The PDK used here is ASAP7 with modified .lib files: the timing, capacitance and power values were changed, while the .lef, .gds and wire RC files are unchanged. All results below are for the modified .lib, and differ from what the original PDK gives.

### config.mk
export PLATFORM = asap7
export DESIGN_NAME = branch_predictor_flat
export DESIGN_NICKNAME = d
export VERILOG_FILES = /design/src/rtl/branch_predictor_if.sv /design/src/rtl/branch_predictor.sv /design/src/flat_wrapper.sv
export SDC_FILE = /design/constraint.sdc
export NUM_CORES = 2
export LEC_CHECK = 0
export BC_NLDM_LIB_FILES = /design/modified/asap7sc7p5t_AO_RVT_FF_nldm_211120.lib /design/modified/asap7sc7p5t_INVBUF_RVT_FF_nldm_220122.lib /design/modified/asap7sc7p5t_OA_RVT_FF_nldm_211120.lib /design/modified/asap7sc7p5t_SIMPLE_RVT_FF_nldm_211120.lib /design/modified/asap7sc7p5t_SEQ_RVT_FF_nldm_220123.lib
export BUFFER_PORTS_ARGS = -buffer_cell BUFx2_ASAP7_75t_R
export CELL_PAD_IN_SITES_DETAIL_PLACEMENT = 0
export CELL_PAD_IN_SITES_GLOBAL_PLACEMENT = 1
export CORE_MARGIN = 1
export CORE_UTILIZATION = 50
export CORNER = BC
export CTS_CLUSTER_DIAMETER = 40
export DETAILED_ROUTE_END_ITERATION = 10
export MAX_ROUTING_LAYER = M5
export PLACE_DENSITY_LB_ADDON = 0.1
export SYNTH_ARGS = -nofsm -noshare
export SYNTH_HDL_FRONTEND = slang
export SYNTH_SLANG_ARGS = --single-unit
### constraint.sdc
# times in ps, capacitances in fF
create_clock -name clk -period 17250 [get_ports clk]
set_clock_uncertainty 5 [all_clocks]
set_input_delay 3450 -clock clk [delete_from_list [all_inputs] [get_ports clk]]
set_output_delay 3450 -clock clk [all_outputs]
set_load 5 [all_outputs]
### src/rtl/branch_predictor_if.sv
// Fetch-lookup / execute-resolve bundle between the pipeline and the branch predictor.
interface branch_predictor_if #(
    parameter int unsigned DATA_WIDTH = 32,
    parameter int unsigned GHR_W      = 4
);
    // Fetch-side lookup
    logic [DATA_WIDTH-1:0] pc_f;
    logic                  pred_taken_f;
    logic [DATA_WIDTH-1:0] pred_target_f;
    logic [DATA_WIDTH-1:0] pred_next_pc_f;
    logic [GHR_W-1:0]      ghr_f;

    // Execute-side resolution
    logic                  update_en_e;
    logic                  is_jump_e;
    logic [DATA_WIDTH-1:0] pc_e;
    logic                  taken_e;
    logic [DATA_WIDTH-1:0] target_e;
    logic                  pred_taken_e;
    logic [DATA_WIDTH-1:0] pred_target_e;
    logic [GHR_W-1:0]      ghr_e;
    logic                  mispredict_e;
    logic [DATA_WIDTH-1:0] redirect_pc_e;

    // Pipeline side
    modport master (
        output pc_f,
        input  pred_taken_f,
        input  pred_target_f,
        input  pred_next_pc_f,
        input  ghr_f,
        output update_en_e,
        output is_jump_e,
        output pc_e,
        output taken_e,
        output target_e,
        output pred_taken_e,
        output pred_target_e,
        output ghr_e,
        input  mispredict_e,
        input  redirect_pc_e
    );

    // Predictor side
    modport slave (
        input  pc_f,
        output pred_taken_f,
        output pred_target_f,
        output pred_next_pc_f,
        output ghr_f,
        input  update_en_e,
        input  is_jump_e,
        input  pc_e,
        input  taken_e,
        input  target_e,
        input  pred_taken_e,
        input  pred_target_e,
        input  ghr_e,
        output mispredict_e,
        output redirect_pc_e
    );
endinterface

### src/rtl/branch_predictor.sv
// Direct-mapped branch target buffer with 2-bit saturating counters.
// Zero-latency lookup at fetch, table/history update at execute resolution.
// MODE=0 indexes bimodally by PC, MODE=1 folds the global history in (gshare).
module branch_predictor #(
    parameter int unsigned DATA_WIDTH = 32,
    parameter int unsigned ENTRIES    = 16,
    parameter int unsigned GHR_W      = 4,
    parameter int unsigned MODE       = 0
) (
    input  logic                 clk,
    input  logic                 rst,
    branch_predictor_if.slave    bp
);
    localparam int unsigned IDX_W   = $clog2(ENTRIES);
    localparam int unsigned TAG_LSB = IDX_W + 2;
    localparam int unsigned TAG_W   = DATA_WIDTH - TAG_LSB;

    // Table storage
    logic                  r_valid  [ENTRIES];
    logic                  r_jump   [ENTRIES];
    logic [TAG_W-1:0]      r_tag    [ENTRIES];
    logic [DATA_WIDTH-1:0] r_target [ENTRIES];
    logic [1:0]            r_ctr    [ENTRIES];
    logic [GHR_W-1:0]      r_ghr;

    // Fetch-side lookup signals
    logic [IDX_W-1:0]      w_idx_f;
    logic [TAG_W-1:0]      w_tag_f;
    logic                  w_hit_f;
    logic                  w_pred_taken_f;
    logic [DATA_WIDTH-1:0] w_pc_plus4_f;

    // Execute-side update signals
    logic [IDX_W-1:0]      w_idx_e;
    logic [TAG_W-1:0]      w_tag_e;
    logic                  w_hit_e;
    logic [1:0]            w_ctr_e;
    logic [1:0]            w_ctr_next_e;
    logic                  w_mispredict_e;
    logic [DATA_WIDTH-1:0] w_pc_plus4_e;

    // Bits that intentionally do not affect the result (word-aligned PCs, unused history MSB)
    logic                  w_unused;
    assign w_unused = ^{bp.pc_f[1:0], bp.pc_e[1:0], bp.ghr_e};

    // Table index: PC word bits, optionally XORed with zero-extended history
    always_comb begin
        w_idx_f = bp.pc_f[IDX_W+1:2];
        w_idx_e = bp.pc_e[IDX_W+1:2];
        if (MODE == 1) begin
            w_idx_f = bp.pc_f[IDX_W+1:2] ^ IDX_W'(r_ghr);
            w_idx_e = bp.pc_e[IDX_W+1:2] ^ IDX_W'(bp.ghr_e);
        end
    end

    assign w_tag_f = bp.pc_f[DATA_WIDTH-1:TAG_LSB];
    assign w_tag_e = bp.pc_e[DATA_WIDTH-1:TAG_LSB];

    // Fetch lookup: jumps are always predicted taken once learned, branches follow ctr MSB
    always_comb begin
        w_hit_f        = r_valid[w_idx_f] && (r_tag[w_idx_f] == w_tag_f);
        w_pred_taken_f = w_hit_f && (r_ctr[w_idx_f][1] || r_jump[w_idx_f]);
        w_pc_plus4_f   = bp.pc_f + DATA_WIDTH'(4);
    end

    assign bp.pred_taken_f   = w_pred_taken_f;
    assign bp.pred_target_f  = r_target[w_idx_f];
    assign bp.pred_next_pc_f = w_pred_taken_f ? r_target[w_idx_f] : w_pc_plus4_f;
    assign bp.ghr_f          = r_ghr;

    // Resolution: hit detection and saturating counter step for the resolving entry
    always_comb begin
        w_hit_e      = r_valid[w_idx_e] && (r_tag[w_idx_e] == w_tag_e);
        w_ctr_e      = r_ctr[w_idx_e];
        w_ctr_next_e = w_ctr_e;
        if (bp.taken_e) begin
            if (w_ctr_e != 2'b11) begin
                w_ctr_next_e = w_ctr_e + 2'd1;
            end
        end else begin
            if (w_ctr_e != 2'b00) begin
                w_ctr_next_e = w_ctr_e - 2'd1;
            end
        end
    end

    // Mispredict: wrong direction, or taken to a different target; suppressed while in reset
    always_comb begin
        w_mispredict_e = bp.update_en_e &&
                         ((bp.pred_taken_e != bp.taken_e) ||
                          (bp.taken_e && (bp.pred_target_e != bp.target_e)));
        w_pc_plus4_e   = bp.pc_e + DATA_WIDTH'(4);
    end

    assign bp.mispredict_e  = w_mispredict_e && !rst;
    assign bp.redirect_pc_e = bp.taken_e ? bp.target_e : w_pc_plus4_e;

    // Table update on resolution; reset clears everything and blocks any concurrent write
    always_ff @(posedge clk or posedge rst) begin
        if (rst) begin
            for (int unsigned i = 0; i < ENTRIES; i++) begin
                r_valid[i]  <= 1'b0;
                r_jump[i]   <= 1'b0;
                r_tag[i]    <= '0;
                r_target[i] <= '0;
                r_ctr[i]    <= 2'b01;
            end
        end else if (bp.update_en_e) begin
            if (w_hit_e) begin
                if (bp.is_jump_e) begin
                    r_ctr[w_idx_e]  <= 2'b11;
                    r_jump[w_idx_e] <= 1'b1;
                end else begin
                    r_ctr[w_idx_e]  <= w_ctr_next_e;
                end
                if (bp.taken_e) begin
                    r_target[w_idx_e] <= bp.target_e;
                end
            end else if (bp.taken_e) begin
                r_valid[w_idx_e]  <= 1'b1;
                r_tag[w_idx_e]    <= w_tag_e;
                r_target[w_idx_e] <= bp.target_e;
                r_ctr[w_idx_e]    <= bp.is_jump_e ? 2'b11 : 2'b10;
                r_jump[w_idx_e]   <= bp.is_jump_e;
            end
        end
    end

    // Global history: rebuilt from the history that travelled with the branch, so a
    // resolved conditional branch also repairs any wrong-path speculation
    always_ff @(posedge clk or posedge rst) begin
        if (rst) begin
            r_ghr <= '0;
        end else if ((MODE == 1) && bp.update_en_e && !bp.is_jump_e) begin
            r_ghr <= GHR_W'({bp.ghr_e, bp.taken_e});
        end
    end

endmodule

### src/flat_wrapper.sv
// flat-port wrapper written by rule: the top's interface ports become plain ports
module branch_predictor_flat 
#(
    parameter int unsigned DATA_WIDTH = 32,
    parameter int unsigned ENTRIES    = 16,
    parameter int unsigned GHR_W      = 4,
    parameter int unsigned MODE       = 0
)
  (clk, rst, bp_pc_f, bp_pred_taken_f, bp_pred_target_f, bp_pred_next_pc_f, bp_ghr_f, bp_update_en_e, bp_is_jump_e, bp_pc_e, bp_taken_e, bp_target_e, bp_pred_taken_e, bp_pred_target_e, bp_ghr_e, bp_mispredict_e, bp_redirect_pc_e);
  branch_predictor_if #(.DATA_WIDTH(DATA_WIDTH), .GHR_W(GHR_W)) bp_i ();
  input  logic clk;
  input  logic rst;
  input wire logic [$bits(bp_i.pc_f)-1:0] bp_pc_f;
  output wire logic [$bits(bp_i.pred_taken_f)-1:0] bp_pred_taken_f;
  output wire logic [$bits(bp_i.pred_target_f)-1:0] bp_pred_target_f;
  output wire logic [$bits(bp_i.pred_next_pc_f)-1:0] bp_pred_next_pc_f;
  output wire logic [$bits(bp_i.ghr_f)-1:0] bp_ghr_f;
  input wire logic [$bits(bp_i.update_en_e)-1:0] bp_update_en_e;
  input wire logic [$bits(bp_i.is_jump_e)-1:0] bp_is_jump_e;
  input wire logic [$bits(bp_i.pc_e)-1:0] bp_pc_e;
  input wire logic [$bits(bp_i.taken_e)-1:0] bp_taken_e;
  input wire logic [$bits(bp_i.target_e)-1:0] bp_target_e;
  input wire logic [$bits(bp_i.pred_taken_e)-1:0] bp_pred_taken_e;
  input wire logic [$bits(bp_i.pred_target_e)-1:0] bp_pred_target_e;
  input wire logic [$bits(bp_i.ghr_e)-1:0] bp_ghr_e;
  output wire logic [$bits(bp_i.mispredict_e)-1:0] bp_mispredict_e;
  output wire logic [$bits(bp_i.redirect_pc_e)-1:0] bp_redirect_pc_e;
  assign bp_i.pc_f = bp_pc_f;
  assign bp_pred_taken_f = bp_i.pred_taken_f;
  assign bp_pred_target_f = bp_i.pred_target_f;
  assign bp_pred_next_pc_f = bp_i.pred_next_pc_f;
  assign bp_ghr_f = bp_i.ghr_f;
  assign bp_i.update_en_e = bp_update_en_e;
  assign bp_i.is_jump_e = bp_is_jump_e;
  assign bp_i.pc_e = bp_pc_e;
  assign bp_i.taken_e = bp_taken_e;
  assign bp_i.target_e = bp_target_e;
  assign bp_i.pred_taken_e = bp_pred_taken_e;
  assign bp_i.pred_target_e = bp_pred_target_e;
  assign bp_i.ghr_e = bp_ghr_e;
  assign bp_mispredict_e = bp_i.mispredict_e;
  assign bp_redirect_pc_e = bp_i.redirect_pc_e;
  branch_predictor #(.DATA_WIDTH(DATA_WIDTH), .ENTRIES(ENTRIES), .GHR_W(GHR_W), .MODE(MODE)) u_core (.clk(clk), .rst(rst), .bp(bp_i));
endmodule
### asap7_excerpts/config.mk
# From asap7/config.mk (excerpt)
# The design's config.mk overrides what is set with ?=.
export DONT_USE_CELLS          = *x1p*_ASAP7* *xp*_ASAP7*
export DONT_USE_CELLS          += SDF* ICG*
export IO_PLACER_H             ?= M4
export IO_PLACER_V             ?= M5
export MIN_ROUTING_LAYER       ?= M2
export MIN_CLK_ROUTING_LAYER   ?= M4
export MAX_ROUTING_LAYER       ?= M7
### asap7_excerpts/tech.lef
# From asap7/lef/asap7_tech_1x_201209.lef (excerpt)
LAYER M2
  TYPE ROUTING ;
  DIRECTION HORIZONTAL ;
  WIDTH 0.018 ;
  PITCH 0.045 0.036 ;
END M2
LAYER M3
  TYPE ROUTING ;
  DIRECTION VERTICAL ;
  PITCH 0.036 ;
  WIDTH 0.018 ;
END M3
LAYER M4
  TYPE ROUTING ;
  DIRECTION HORIZONTAL ;
  PITCH 0.048 ;
  WIDTH 0.024 ;
END M4
LAYER M5
  TYPE ROUTING ;
  DIRECTION VERTICAL ;
  PITCH 0.048 ;
  WIDTH 0.024 ;
END M5
LAYER M6
  TYPE ROUTING ;
  DIRECTION HORIZONTAL ;
  PITCH 0.064 ;
  WIDTH 0.032 ;
END M6
LAYER M7
  TYPE ROUTING ;
  DIRECTION VERTICAL ;
  PITCH 0.064 ;
  WIDTH 0.032 ;
  TYPE ROUTING ;
  DIRECTION VERTICAL ;
END M7
# From asap7/lef/asap7sc7p5t_28_R_1x_220121a.lef (excerpt)
SITE asap7sc7p5t
  CLASS CORE ;
  SIZE 0.054 BY 0.270 ;
END asap7sc7p5t
### asap7_excerpts/setRC.tcl
# From asap7/setRC.tcl (excerpt)
# Resistance in kohm and capacitance in fF, per um of wire. Final timing uses extracted values instead.
set_layer_rc -layer M2 -resistance 4.62311E-02 -capacitance 1.84542E-01
set_layer_rc -layer M3 -resistance 3.63251E-02 -capacitance 1.53955E-01
set_layer_rc -layer M4 -resistance 2.03083E-02 -capacitance 1.89434E-01
set_layer_rc -layer M5 -resistance 1.93005E-02 -capacitance 1.71593E-01
set_layer_rc -layer M6 -resistance 1.18619E-02 -capacitance 1.76146E-01
set_layer_rc -layer M7 -resistance 1.25311E-02 -capacitance 1.47030E-01
set_wire_rc -signal -resistance 3.23151E-02 -capacitance 1.73323E-01
set_wire_rc -clock -resistance 5.13971E-02 -capacitance 1.44549E-01
### asap7_excerpts/modified/cells.lib
/* modified .lib (not the original values) */
/* An excerpt, not the whole library; the values are the modified ones that the flow read. It holds,
   for a selection of cell families, the type with the most instances after synthesis. Some cells of
   the worst setup path after synthesis are included. Some of that path's arcs have their delay
   table, with only the index points near the path's slews and loads. Further tables are examples,
   with their first few index points only. Units and nominal conditions, the same in each file, are
   given once. Other cells, attributes and tables are omitted. */
/* /design/modified/asap7sc7p5t_AO_RVT_FF_nldm_211120.lib (modified) */
library (asap7sc7p5t_AO_RVT_FF_nldm_211120) {
  delay_model : table_lookup;
  capacitive_load_unit (1,ff);
  leakage_power_unit : "1pW";
  time_unit : "1ps";
  voltage_unit : "1V";
  nom_voltage : 0.77;
  lu_table_template (delay_template_7x7_x1) {
    variable_1 : input_net_transition;
    variable_2 : total_output_net_capacitance;
  }
  cell (AO21x1_ASAP7_75t_R) {
    area : 0.08748;
    leakage_power () {
      value : 132.044;
    }
    pin (Y) {
      direction : output;
      function : "(A1 * A2) + (B)";
      max_capacitance : 46.08;
      timing () {
        related_pin : "A1";
        timing_sense : positive_unate;
        timing_type : combinational;
        cell_rise (delay_template_7x7_x1) {
          index_1 ("5, 10");
          index_2 ("0.72, 1.44, 2.88");
          values ( \
            "14.0283, 16.6162, 21.2515", \
            "15.0271, 17.6193, 22.2485" \
          );
        }
      }
    }
    pin (A1) {
      direction : input;
      capacitance : 0.79981;
    }
    pin (A2) {
      direction : input;
      capacitance : 0.818083;
    }
    pin (B) {
      direction : input;
      capacitance : 0.818457;
    }
  }
}
/* /design/modified/asap7sc7p5t_INVBUF_RVT_FF_nldm_220122.lib (modified) */
library (asap7sc7p5t_INVBUF_RVT_FF_nldm_211120) {
  lu_table_template (delay_template_7x7_x1) {
    variable_1 : input_net_transition;
    variable_2 : total_output_net_capacitance;
  }
  cell (BUFx2_ASAP7_75t_R) {
    area : 0.0729;
    leakage_power () {
      value : 191.353;
    }
    pin (Y) {
      direction : output;
      function : "A";
      max_capacitance : 92.16;
      timing () {
        related_pin : "A";
        timing_sense : positive_unate;
        timing_type : combinational;
        cell_rise (delay_template_7x7_x1) {
          index_1 ("5, 10, 20");
          index_2 ("1.44, 2.88, 5.76");
          values ( \
            "13.3463, 15.7516, 20.0168", \
            "14.95, 17.3492, 21.6169", \
            "17.792, 20.1762, 24.4331" \
          );
        }
      }
    }
    pin (A) {
      direction : input;
      capacitance : 0.732843;
    }
  }
  cell (INVx1_ASAP7_75t_R) {
    area : 0.04374;
    leakage_power () {
      value : 43.3795;
    }
    pin (Y) {
      direction : output;
      function : "!A";
      max_capacitance : 46.08;
      timing () {
        related_pin : "A";
        timing_sense : negative_unate;
        timing_type : combinational;
        cell_rise (delay_template_7x7_x1) {
          index_1 ("5, 10");
          index_2 ("23.04, 46.08");
          values ( \
            "107.839, 209.656", \
            "110.494, 212.462" \
          );
        }
      }
    }
    pin (A) {
      direction : input;
      capacitance : 0.827296;
    }
  }
}
/* /design/modified/asap7sc7p5t_OA_RVT_FF_nldm_211120.lib (modified) */
library (asap7sc7p5t_OA_RVT_FF_nldm_211120) {
  lu_table_template (delay_template_7x7_x1) {
    variable_1 : input_net_transition;
    variable_2 : total_output_net_capacitance;
  }
  power_lut_template (power_template_7x7_x1) {
    variable_1 : input_transition_time;
    variable_2 : total_output_net_capacitance;
  }
  cell (OA21x2_ASAP7_75t_R) {
    area : 0.10206;
    leakage_power () {
      value : 274.672;
    }
    pin (Y) {
      direction : output;
      function : "(A1 * B) + (A2 * B)";
      max_capacitance : 92.16;
      timing () {
        related_pin : "A1";
        timing_sense : positive_unate;
        timing_type : combinational;
        cell_rise (delay_template_7x7_x1) {
          index_1 ("5, 10");
          index_2 ("1.44, 2.88, 5.76");
          values ( \
            "17.2003, 19.9833, 24.7503", \
            "18.8075, 21.5912, 26.3545" \
          );
        }
      }
      internal_power () {
        related_pin : "B";
        when : "(!A1 * A2)";
        rise_power (power_template_7x7_x1) {
          index_1 ("5, 10, 20");
          index_2 ("1.44, 2.88, 5.76");
          values ( \
            "0.168036, 0.175812, 0.184478", \
            "0.16347, 0.17073, 0.179856", \
            "0.159789, 0.164985, 0.168185" \
          );
        }
      }
    }
    pin (A1) {
      direction : input;
      capacitance : 0.636908;
    }
    pin (A2) {
      direction : input;
      capacitance : 0.667945;
    }
    pin (B) {
      direction : input;
      capacitance : 0.655411;
    }
  }
}
/* /design/modified/asap7sc7p5t_SIMPLE_RVT_FF_nldm_211120.lib (modified) */
library (asap7sc7p5t_SIMPLE_RVT_FF_nldm_250407) {
  lu_table_template (delay_template_7x7) {
    variable_1 : input_net_transition;
    variable_2 : total_output_net_capacitance;
  }
  power_lut_template (power_template_7x7) {
    variable_1 : input_transition_time;
    variable_2 : total_output_net_capacitance;
  }
  cell (AND2x2_ASAP7_75t_R) {
    area : 0.08748;
    cell_leakage_power : 180.951;
    leakage_power () {
      value : 180.951;
    }
    pin (Y) {
      direction : output;
      function : "(A * B)";
      max_capacitance : 92.16;
    }
    pin (A) {
      direction : input;
      capacitance : 0.735185;
    }
    pin (B) {
      direction : input;
      capacitance : 0.750114;
    }
  }
  cell (AND4x1_ASAP7_75t_R) {
    area : 0.10206;
    pin (Y) {
      direction : output;
      function : "(A * B * C * D)";
      max_capacitance : 46.08;
      timing () {
        related_pin : "B";
        timing_sense : positive_unate;
        timing_type : combinational;
        cell_rise (delay_template_7x7) {
          index_1 ("160, 320");
          index_2 ("2.88, 5.76");
          values ( \
            "49.7756, 59.1223", \
            "61.5035, 71.1388" \
          );
        }
      }
    }
    pin (A) {
      direction : input;
      capacitance : 0.854867;
    }
    pin (B) {
      direction : input;
      capacitance : 0.798017;
    }
    pin (C) {
      direction : input;
      capacitance : 0.795744;
    }
    pin (D) {
      direction : input;
      capacitance : 0.819073;
    }
  }
  cell (MAJx2_ASAP7_75t_R) {
    area : 0.13122;
    cell_leakage_power : 205.194;
    leakage_power () {
      value : 205.194;
    }
    pin (Y) {
      direction : output;
      function : "(A * B) + (A * C) + (B * C)";
      max_capacitance : 92.16;
      timing () {
        related_pin : "A";
        timing_sense : positive_unate;
        timing_type : combinational;
        cell_rise (delay_template_7x7) {
          index_1 ("5, 10");
          index_2 ("1.44, 2.88");
          values ( \
            "31.3146, 36.1594", \
            "34.0362, 38.8736" \
          );
        }
      }
    }
    pin (A) {
      direction : input;
      capacitance : 0.712896;
    }
    pin (B) {
      direction : input;
      capacitance : 1.35076;
    }
    pin (C) {
      direction : input;
      capacitance : 1.16322;
    }
  }
  cell (NAND2x1_ASAP7_75t_R) {
    area : 0.08748;
    cell_leakage_power : 158.459;
    leakage_power () {
      value : 158.459;
    }
    pin (Y) {
      direction : output;
      function : "(!A) + (!B)";
      max_capacitance : 46.08;
      timing () {
        related_pin : "A";
        timing_sense : negative_unate;
        timing_type : combinational;
        cell_rise (delay_template_7x7) {
          index_1 ("5, 10");
          index_2 ("0.72, 1.44, 2.88");
          values ( \
            "8.99573, 11.3184, 15.8332", \
            "10.897, 13.2335, 17.7791" \
          );
        }
      }
      internal_power () {
        related_pin : "B";
        rise_power (power_template_7x7) {
          index_1 ("5, 10");
          index_2 ("0.72, 1.44, 2.88");
          values ( \
            "0.256402, 0.28033, 0.302224", \
            "0.233854, 0.254614, 0.278761" \
          );
        }
      }
    }
    pin (A) {
      direction : input;
      capacitance : 1.30557;
    }
    pin (B) {
      direction : input;
      capacitance : 1.30747;
    }
  }
  cell (NOR2x1_ASAP7_75t_R) {
    area : 0.08748;
    cell_leakage_power : 56.4237;
    leakage_power () {
      value : 56.4237;
    }
    pin (Y) {
      direction : output;
      function : "(!A * !B)";
      max_capacitance : 46.08;
      timing () {
        related_pin : "A";
        timing_sense : negative_unate;
        timing_type : combinational;
        cell_rise (delay_template_7x7) {
          index_1 ("5, 10");
          index_2 ("0.72, 1.44, 2.88");
          values ( \
            "9.54156, 12.1981, 17.3939", \
            "11.2554, 13.9967, 19.2186" \
          );
        }
      }
    }
    pin (A) {
      direction : input;
      capacitance : 1.34001;
    }
    pin (B) {
      direction : input;
      capacitance : 1.35815;
    }
  }
  cell (OR3x1_ASAP7_75t_R) {
    area : 0.08748;
    cell_leakage_power : 116.491;
    leakage_power () {
      value : 116.491;
    }
    pin (Y) {
      direction : output;
      function : "(A) + (B) + (C)";
      max_capacitance : 46.08;
      timing () {
        related_pin : "A";
        timing_sense : positive_unate;
        timing_type : combinational;
        cell_rise (delay_template_7x7) {
          index_1 ("5, 10, 20");
          index_2 ("0.72, 1.44");
          values ( \
            "15.9768, 19.3058", \
            "18.2275, 21.5606", \
            "21.3018, 24.6829" \
          );
        }
      }
    }
    pin (A) {
      direction : input;
      capacitance : 0.725601;
    }
    pin (B) {
      direction : input;
      capacitance : 0.680638;
    }
    pin (C) {
      direction : input;
      capacitance : 0.717357;
    }
  }
  cell (TIEHIx1_ASAP7_75t_R) {
    area : 0.04374;
    cell_leakage_power : 0.985924;
    leakage_power () {
      value : 0.985924;
    }
    pin (H) {
      direction : output;
      function : "1";
    }
  }
  cell (XNOR2x2_ASAP7_75t_R) {
    area : 0.16038;
    cell_leakage_power : 239.266;
    leakage_power () {
      value : 239.266;
    }
    pin (Y) {
      direction : output;
      function : "(A * B) + (!A * !B)";
      max_capacitance : 92.16;
      timing () {
        related_pin : "A";
        timing_sense : non_unate;
        timing_type : combinational;
        cell_rise (delay_template_7x7) {
          index_1 ("5, 10");
          index_2 ("1.44, 2.88, 5.76");
          values ( \
            "35.6647, 39.5646, 46.5664", \
            "37.652, 41.5612, 48.5559" \
          );
        }
      }
    }
    pin (A) {
      direction : input;
      capacitance : 1.29869;
    }
    pin (B) {
      direction : input;
      capacitance : 1.21721;
    }
  }
}
/* /design/modified/asap7sc7p5t_SEQ_RVT_FF_nldm_220123.lib (modified) */
library (asap7sc7p5t_SEQ_RVT_FF_nldm_220123) {
  lu_table_template (delay_template_7x7) {
    variable_1 : input_net_transition;
    variable_2 : total_output_net_capacitance;
  }
  power_lut_template (passive_power_template_7x1) {
    variable_1 : input_transition_time;
  }
  cell (DFFASRHQNx1_ASAP7_75t_R) {
    area : 0.37908;
    leakage_power () {
      value : 213.552;
    }
    pin (QN) {
      direction : output;
      function : "IQN";
      max_capacitance : 46.08;
      timing () {
        related_pin : "CLK";
        timing_sense : non_unate;
        timing_type : rising_edge;
        cell_rise (delay_template_7x7) {
          index_1 ("5, 10, 20");
          index_2 ("0.72, 1.44");
          values ( \
            "41.7466, 45.7377", \
            "43.4587, 47.4611", \
            "46.5185, 50.5214" \
          );
        }
      }
    }
    pin (CLK) {
      direction : input;
      capacitance : 0.472963;
      internal_power () {
        when : "(!D * !RESETN * !SETN * !QN)";
        rise_power (passive_power_template_7x1) {
          index_1 ("5, 10, 20");
          values ( \
            "0.237495, 0.234059, 0.23073" \
          );
        }
      }
    }
    pin (D) {
      direction : input;
      capacitance : 0.586023;
    }
    pin (RESETN) {
      direction : input;
      capacitance : 0.754734;
    }
    pin (SETN) {
      direction : input;
      capacitance : 1.09459;
    }
    ff (IQN,IQNN) {
      clear : "!SETN";
      clocked_on : "CLK";
      next_state : "!D";
      preset : "!RESETN";
    }
  }
}
# results with the modified .lib
[Word-level counts from Yosys, hierarchy flattened]
Index checks and enable logic that the tools add are counted.
Operators by class
  $add $sub $neg: 4
  multiply operators: 0
  div/mod/pow operators: 0
  magnitude comparators: 3
  equality and inequality tests: 6
  shifts and indexed selects: 0
  muxes and demuxes: 49
  bitwise operators: 6
  reductions and logical operators: 16
Operators with widths (number)
  $bwmux 512: 1
  $bwmux 416: 1
  $mux 32: 8
  $bmux 26 s4: 2
  $mux 26: 5
  $bmux 32 s4: 1
  $demux 32 s4: 1
  $demux 26 s4: 1
  $add 32x3->32 const B: 2
  $bwmux 32: 2
  $eq 26x26->1: 2
  $mux 16: 3
  $ne 32x32->1: 1
  $or 16x16->16: 2
  $or 32x32->32: 1
  $bmux 2 s4: 2
  $bwmux 16: 1
  $mux 2: 8
  $bmux 1 s4: 3
  $ge 5x5->1 const B: 2
  $not 4->5: 2
  $demux 2 s4: 1
  $mux 1: 8
  $logic_and 1x1->1: 7
  other kinds (12): 17
Word-level totals
  flip-flop bits (word level): 992
  latch bits: 0
  RAM bits: 0
  bits in read-only memories: 0
  bits of input ports: 138
  output and inout port bits: 102
  word-level logic and storage cells: 164
  memories: 0

[Depth between registers and ports, before layout]
  depth in word-level cells: 10
  gate-level depth with buffers: 17
  gate-level depth less buffers: 10

[Least setup slack after synthesis]
No wires, ideal clock.
  kind: input -> output
  start: input port rst
  end: output port bp_mispredict_e
  arrival time: 7391.6 ps
  data required time: 13795.0 ps
  slack: 6403.4 ps
  stages: 2
  buffers on the path: 0
  cell sequence: INVx1 AND4x1
Between the ends
  longest elaborated chain between the ends: 2
Ends and longest elaborated chain
  start, declared: line flat_wrapper.sv:12  | input logic rst;
  $logic_not 1->1: line branch_predictor.sv:95  | assign bp.mispredict_e = w_mispredict_e && !rst;
  $logic_and 1x1->1: line branch_predictor.sv:95
  end, declared: line flat_wrapper.sv:26  | output wire logic [$bits(bp_i.mispredict_e)-1:0] bp_mispredict_e;
No other way between the ends.

[Final worst setup path]
  start: input port bp_pc_f[3]
  end: output port bp_pred_next_pc_f[1]
Between the ends
  longest elaborated chain between the ends: 8
  elaborated cells between the ends (all ways): 21
  classes of those cells: eq/ne: 1; mux: 16; bitwise: 1; reduce/logical: 3
Ends and longest elaborated chain
  start, declared: line flat_wrapper.sv:13  | input wire logic [$bits(bp_i.pc_f)-1:0] bp_pc_f;
  $not 4->5 (not written as such) (*): line branch_predictor.sv:61, branch_predictor.sv:62, branch_predictor.sv:68
  $bmux 26 s4: line branch_predictor.sv:61  | w_hit_f = r_valid[w_idx_f] && (r_tag[w_idx_f] == w_tag_f);
  $mux 26 (not written as such) (2 in a row): line branch_predictor.sv:61
  $eq 26x26->1: line branch_predictor.sv:61
  $logic_and 1x1->1: line branch_predictor.sv:61
  $logic_and 1x1->1: line branch_predictor.sv:62  | w_pred_taken_f = w_hit_f && (r_ctr[w_idx_f][1] || r_jump[w_idx_f]);
  $mux 32 (*): line branch_predictor.sv:68  | assign bp.pred_next_pc_f = w_pred_taken_f ? r_target[w_idx_f] : w_pc_plus4_f;
  end, declared: line flat_wrapper.sv:16  | output wire logic [$bits(bp_i.pred_next_pc_f)-1:0] bp_pred_next_pc_f;
Mark *: on every way between the ends. The rest lies on a longest branch, timed or not. The select of a mux whose other input is x is not followed.

[Cells and area after synthesis, for the excerpt's cell types]
Cells by type
  OA21x2: number 997, area 101.754 µm²
  DFFASRHQNx1: number 992, area 376.047 µm²
  NAND2x1: number 823, area 71.996 µm²
  BUFx2: number 625, area 45.562 µm²
  INVx1: number 417, area 18.240 µm²
  OR3x1: number 373, area 32.630 µm²
  AO21x1: number 340, area 29.743 µm²
  AND2x2: number 304, area 26.594 µm²
  NOR2x1: number 167, area 14.609 µm²
  XNOR2x2: number 80, area 12.830 µm²
  AND4x1: number 42, area 4.287 µm²
  MAJx2: number 2, area 0.262 µm²
  TIEHIx1: number 1, area 0.044 µm²
  types not in the excerpt (35): number 1377, area 176.564 µm²
  total: number 6540, area 911.163 µm²

[Cell delays on the worst setup path before layout]
No wires, ideal clock.
Launch
  kind: input -> output
  input arrival: 3450.0 ps
Arc by arc
  INVx1: pins A to Y, transitions fall to rise, input transition 0.0 ps, output load 754.89 fF, cell delay 3334.5 ps
  AND4x1: pins B to Y, transitions rise to rise, input transition 7535.2 ps, output load 5.00 fF, cell delay 607.0 ps
End of the path
  arrival time: 7391.6 ps
  data required time: 13795.0 ps
  slack: 6403.4 ps

# results with the modified .lib
==> flow_summary.json <==
{
  "combPwrFrac_pct": 34.9,
  "final_cell_mix": "OA21x2 (997), DFFASRHQNx1 (992), TIEHIx1 (992)",
  "cts.clk_slew.worst_paths_ps": 23,
  "numCtsBuffers": 45,
  "syn-cell-area_um2": 911,
  "syn_inst": 6540,
  "drive_gt1_share_pct": 33.2,
  "place_ws_ps": 9583,
  "avgSynthCellArea_um2": 0.139,
  "tns_ps": 0,
  "endpoint_kind": "primary output",
  "synth_ff_type": "DFFASRHQNx1",
  "ys_ff_latch": 992,
  "routed_via_density": 9.38,
  "start_kind": "input pin",
  "clk_latency_ps": 90,
  "die_height_um": 44.7,
  "ys_warn_count": 1,
  "cts_setup_buffers": 0,
  "rsz0062_at_grt": "no",
  "grt_max_degree": 119,
  "postCtsResizedCells": 0,
  "max_stage_delay_ps": 72,
  "dieArea_um2": 2000,
  "area_growth_pct": 6.68,
  "drtAntennaViolNets": 0,
  "cp_slowest_cell": "OR2x4",
  "ctsLongestPathBuffers": 3,
  "p_per_area_nw_per_um2": 227,
  "crit_family": "buffers and inverters",
  "maxCapViolCount": 0,
  "grt_pass1_wl_um": 41900,
  "min_path_type": "register to register",
  "cts_hold_buf": 0,
  "place_congestion": 0.671,
  "firstDrtPassIters": 5,
  "intPower_mw": 0.129,
  "worstMarginPinSlew_ps": 343,
  "std_cell_rows": 157,
  "wire_per_inst_um": 3.95,
  "final_nets": 7388,
  "async_reset_ff_share_pct": 100,
  "layout.filler_cells": 9849,
  "failed_checks": "slew limit",
  "first_iter_violations": 1943,
  "die_x_um": 44.7,
  "root_buffer": "BUFx16f",
  "power_switching_mw": 0.0899,
  "pwr-share-seq_pct": 39.9,
  "wirelength_um": 30300,
  "cellLeakagePower_nw": 914,
  "critPathRequiredTime_ps": 13795,
  "worstSetupPathType": "input pin to primary output",
  "worst_slack_ps": 9532,
  "cts.htree.levels": 2,
  "grtUsageTotal_pct": 22.9,
  "ir_worst_vdd_mv": 0.132,
  "drv_slew": 37,
  "status": "finished with violations",
  "switching_share_pct": 40.8,
  "finalCriticalPeriod_ps": 7718,
  "grt_pass1_vias": 59700,
  "num_vias": 72000,
  "grt.overflow.total": 0,
  "ios": 240,
  "drc": 0,
  "max_freq_mhz": 130,
  "critPathArrivalTime_ps": 4263,
  "coreArea_um2": 1810,
  "ys_seq_area_share_pct": 41.3,
  "cts_tree": "built",
  "start_util_pct": 50.4,
  "ys_types": 48,
  "hpwl_um": 18200,
  "final_common_cell": "OA21x2",
  "relSlewSlack_pct": -7.08,
  "crit_buf_inv": 7,
  "cts_sinks": 992,
  "worstPathMaxFanout": 84,
  "crit_chain": "BUFx2, BUFx3, OR2x4, BUFx3, BUFx6f, OA222x2, AOI221x1, OA21x2, OR4x1, OR4x1, OR5x2, BUFx6f, INVx1, AO21x1, BUFx2",
  "diodes": 0,
  "hold_violations": 0,
  "io_buffer_count": 231,
  "pwr-share-clk_pct": 25.2,
  "setup_viol": 0,
  "finalCritPeriodShare_pct": 44.7
}
-- power groups by stage --
stage,registers [mW],clock network (mW),logic (mW)
floorplan,0.0986,0,0.0655
global placement,0.0889,0,0.0747
detailed placement,0.0891,0,0.0752
CTS,0.0878,0.0554,0.0756
global route,0.0887,0.0577,0.0795
finish,0.0879,0.0556,0.0767
-- final timing paths --
kind / startpoint / endpoint / slack [ps] / depth (start not counted)
setup / recovery: bp_pc_f[3] / bp_pred_next_pc_f[1] / 9532 / 15
setup reg to reg: u_core.r_tag[175] / u_core.r_tag[187] / 16428 / 12
hold reg to reg: u_core.r_ctr[14] / u_core.r_ctr[14] / 40 / 1
max in group asynchronous: rst / u_core.r_target[400] / 13519 / 6
min in group asynchronous: rst / u_core.r_ctr[9] / 3400 / 3
hold / removal: u_core.r_ctr[14] / u_core.r_ctr[14] / 40 / 1
-- per-layer routing --
layer | vias to the layer above | GRT usage (%) | routed length (µm)
M6 | 0 | - | 0
M3 | 6423 | 37.5 | 15300
M7 | - | - | 0
M4 | 635 | 4.43 | 4030
M1 | 23300 | - | -
M5 | 0 | 4.05 | 1130
M2 | 41700 | 39.7 | 9850
-- state kept, by name, indices dropped and copies added, names as in the netlist --
signal           count
u_core.r_ctr        32
u_core.r_target    512
u_core.r_valid      16
u_core.r_jump       16
u_core.r_tag       416
-- final cells by class --
type	count	area [µm²]	area share (%)
Clock inverter	8	1.12	0.116
Tie cell	996	43.6	4.48
Inverter	423	18.9	1.94
Multi-Input combinational cell	4451	468	48.1
Sequential cell	992	376	38.7
Timing Repair Buffer	341	29.7	3.05
Tap cell	393	11.5	1.18
Clock buffer	72	23.6	2.43
-- per-stage QoR --
| step | area, µm² | utilization [%] | hold WS [ps] | std cells | total power, mW |
|---|---|---|---|---|---|
| after floorplan | 955 | - | 37.8 | 7534 | 0.164 |
| after global placement | 946 | 52.3 | 39.2 | 7592 | 0.164 |
| after detailed placement | 946 | 52.3 | 39.2 | 7593 | 0.164 |
| after CTS | 971 | 53.7 | 39.8 | 7673 | 0.219 |
| after global routing | 972 | 53.7 | 40.8 | 7676 | 0.226 |
| final | 972 | 53.7 | 39.7 | 7676 | 0.220 |
-- logic make-up after synthesis --
family,synth area share [%]
adder cells (fa/ha/maj),0.0288
AND/OR/NAND/NOR,20.1
flip-flops,41.3
buffers and inverters,7.64
XOR/XNOR,1.92
AO/OA/AOI/OAI,29.1
other,0.00960
-- synthesized netlist by cell type (all sizes together) (126+ instances only) --
library cell,instances,area share (%)
AOI21,203,2.6
NOR2,167,1.6
AND3,126,1.2
DFFASRHQN,992,41
OA222,141,2.7
OR3,373,3.6
AND2,304,2.9
OA21,997,11
NAND2,823,7.9
AO21,340,3.3
INV,423,2.0
BUF,672,5.6
OA211,264,3.4
No activity file was read; power rests on OpenSTA's default activity.
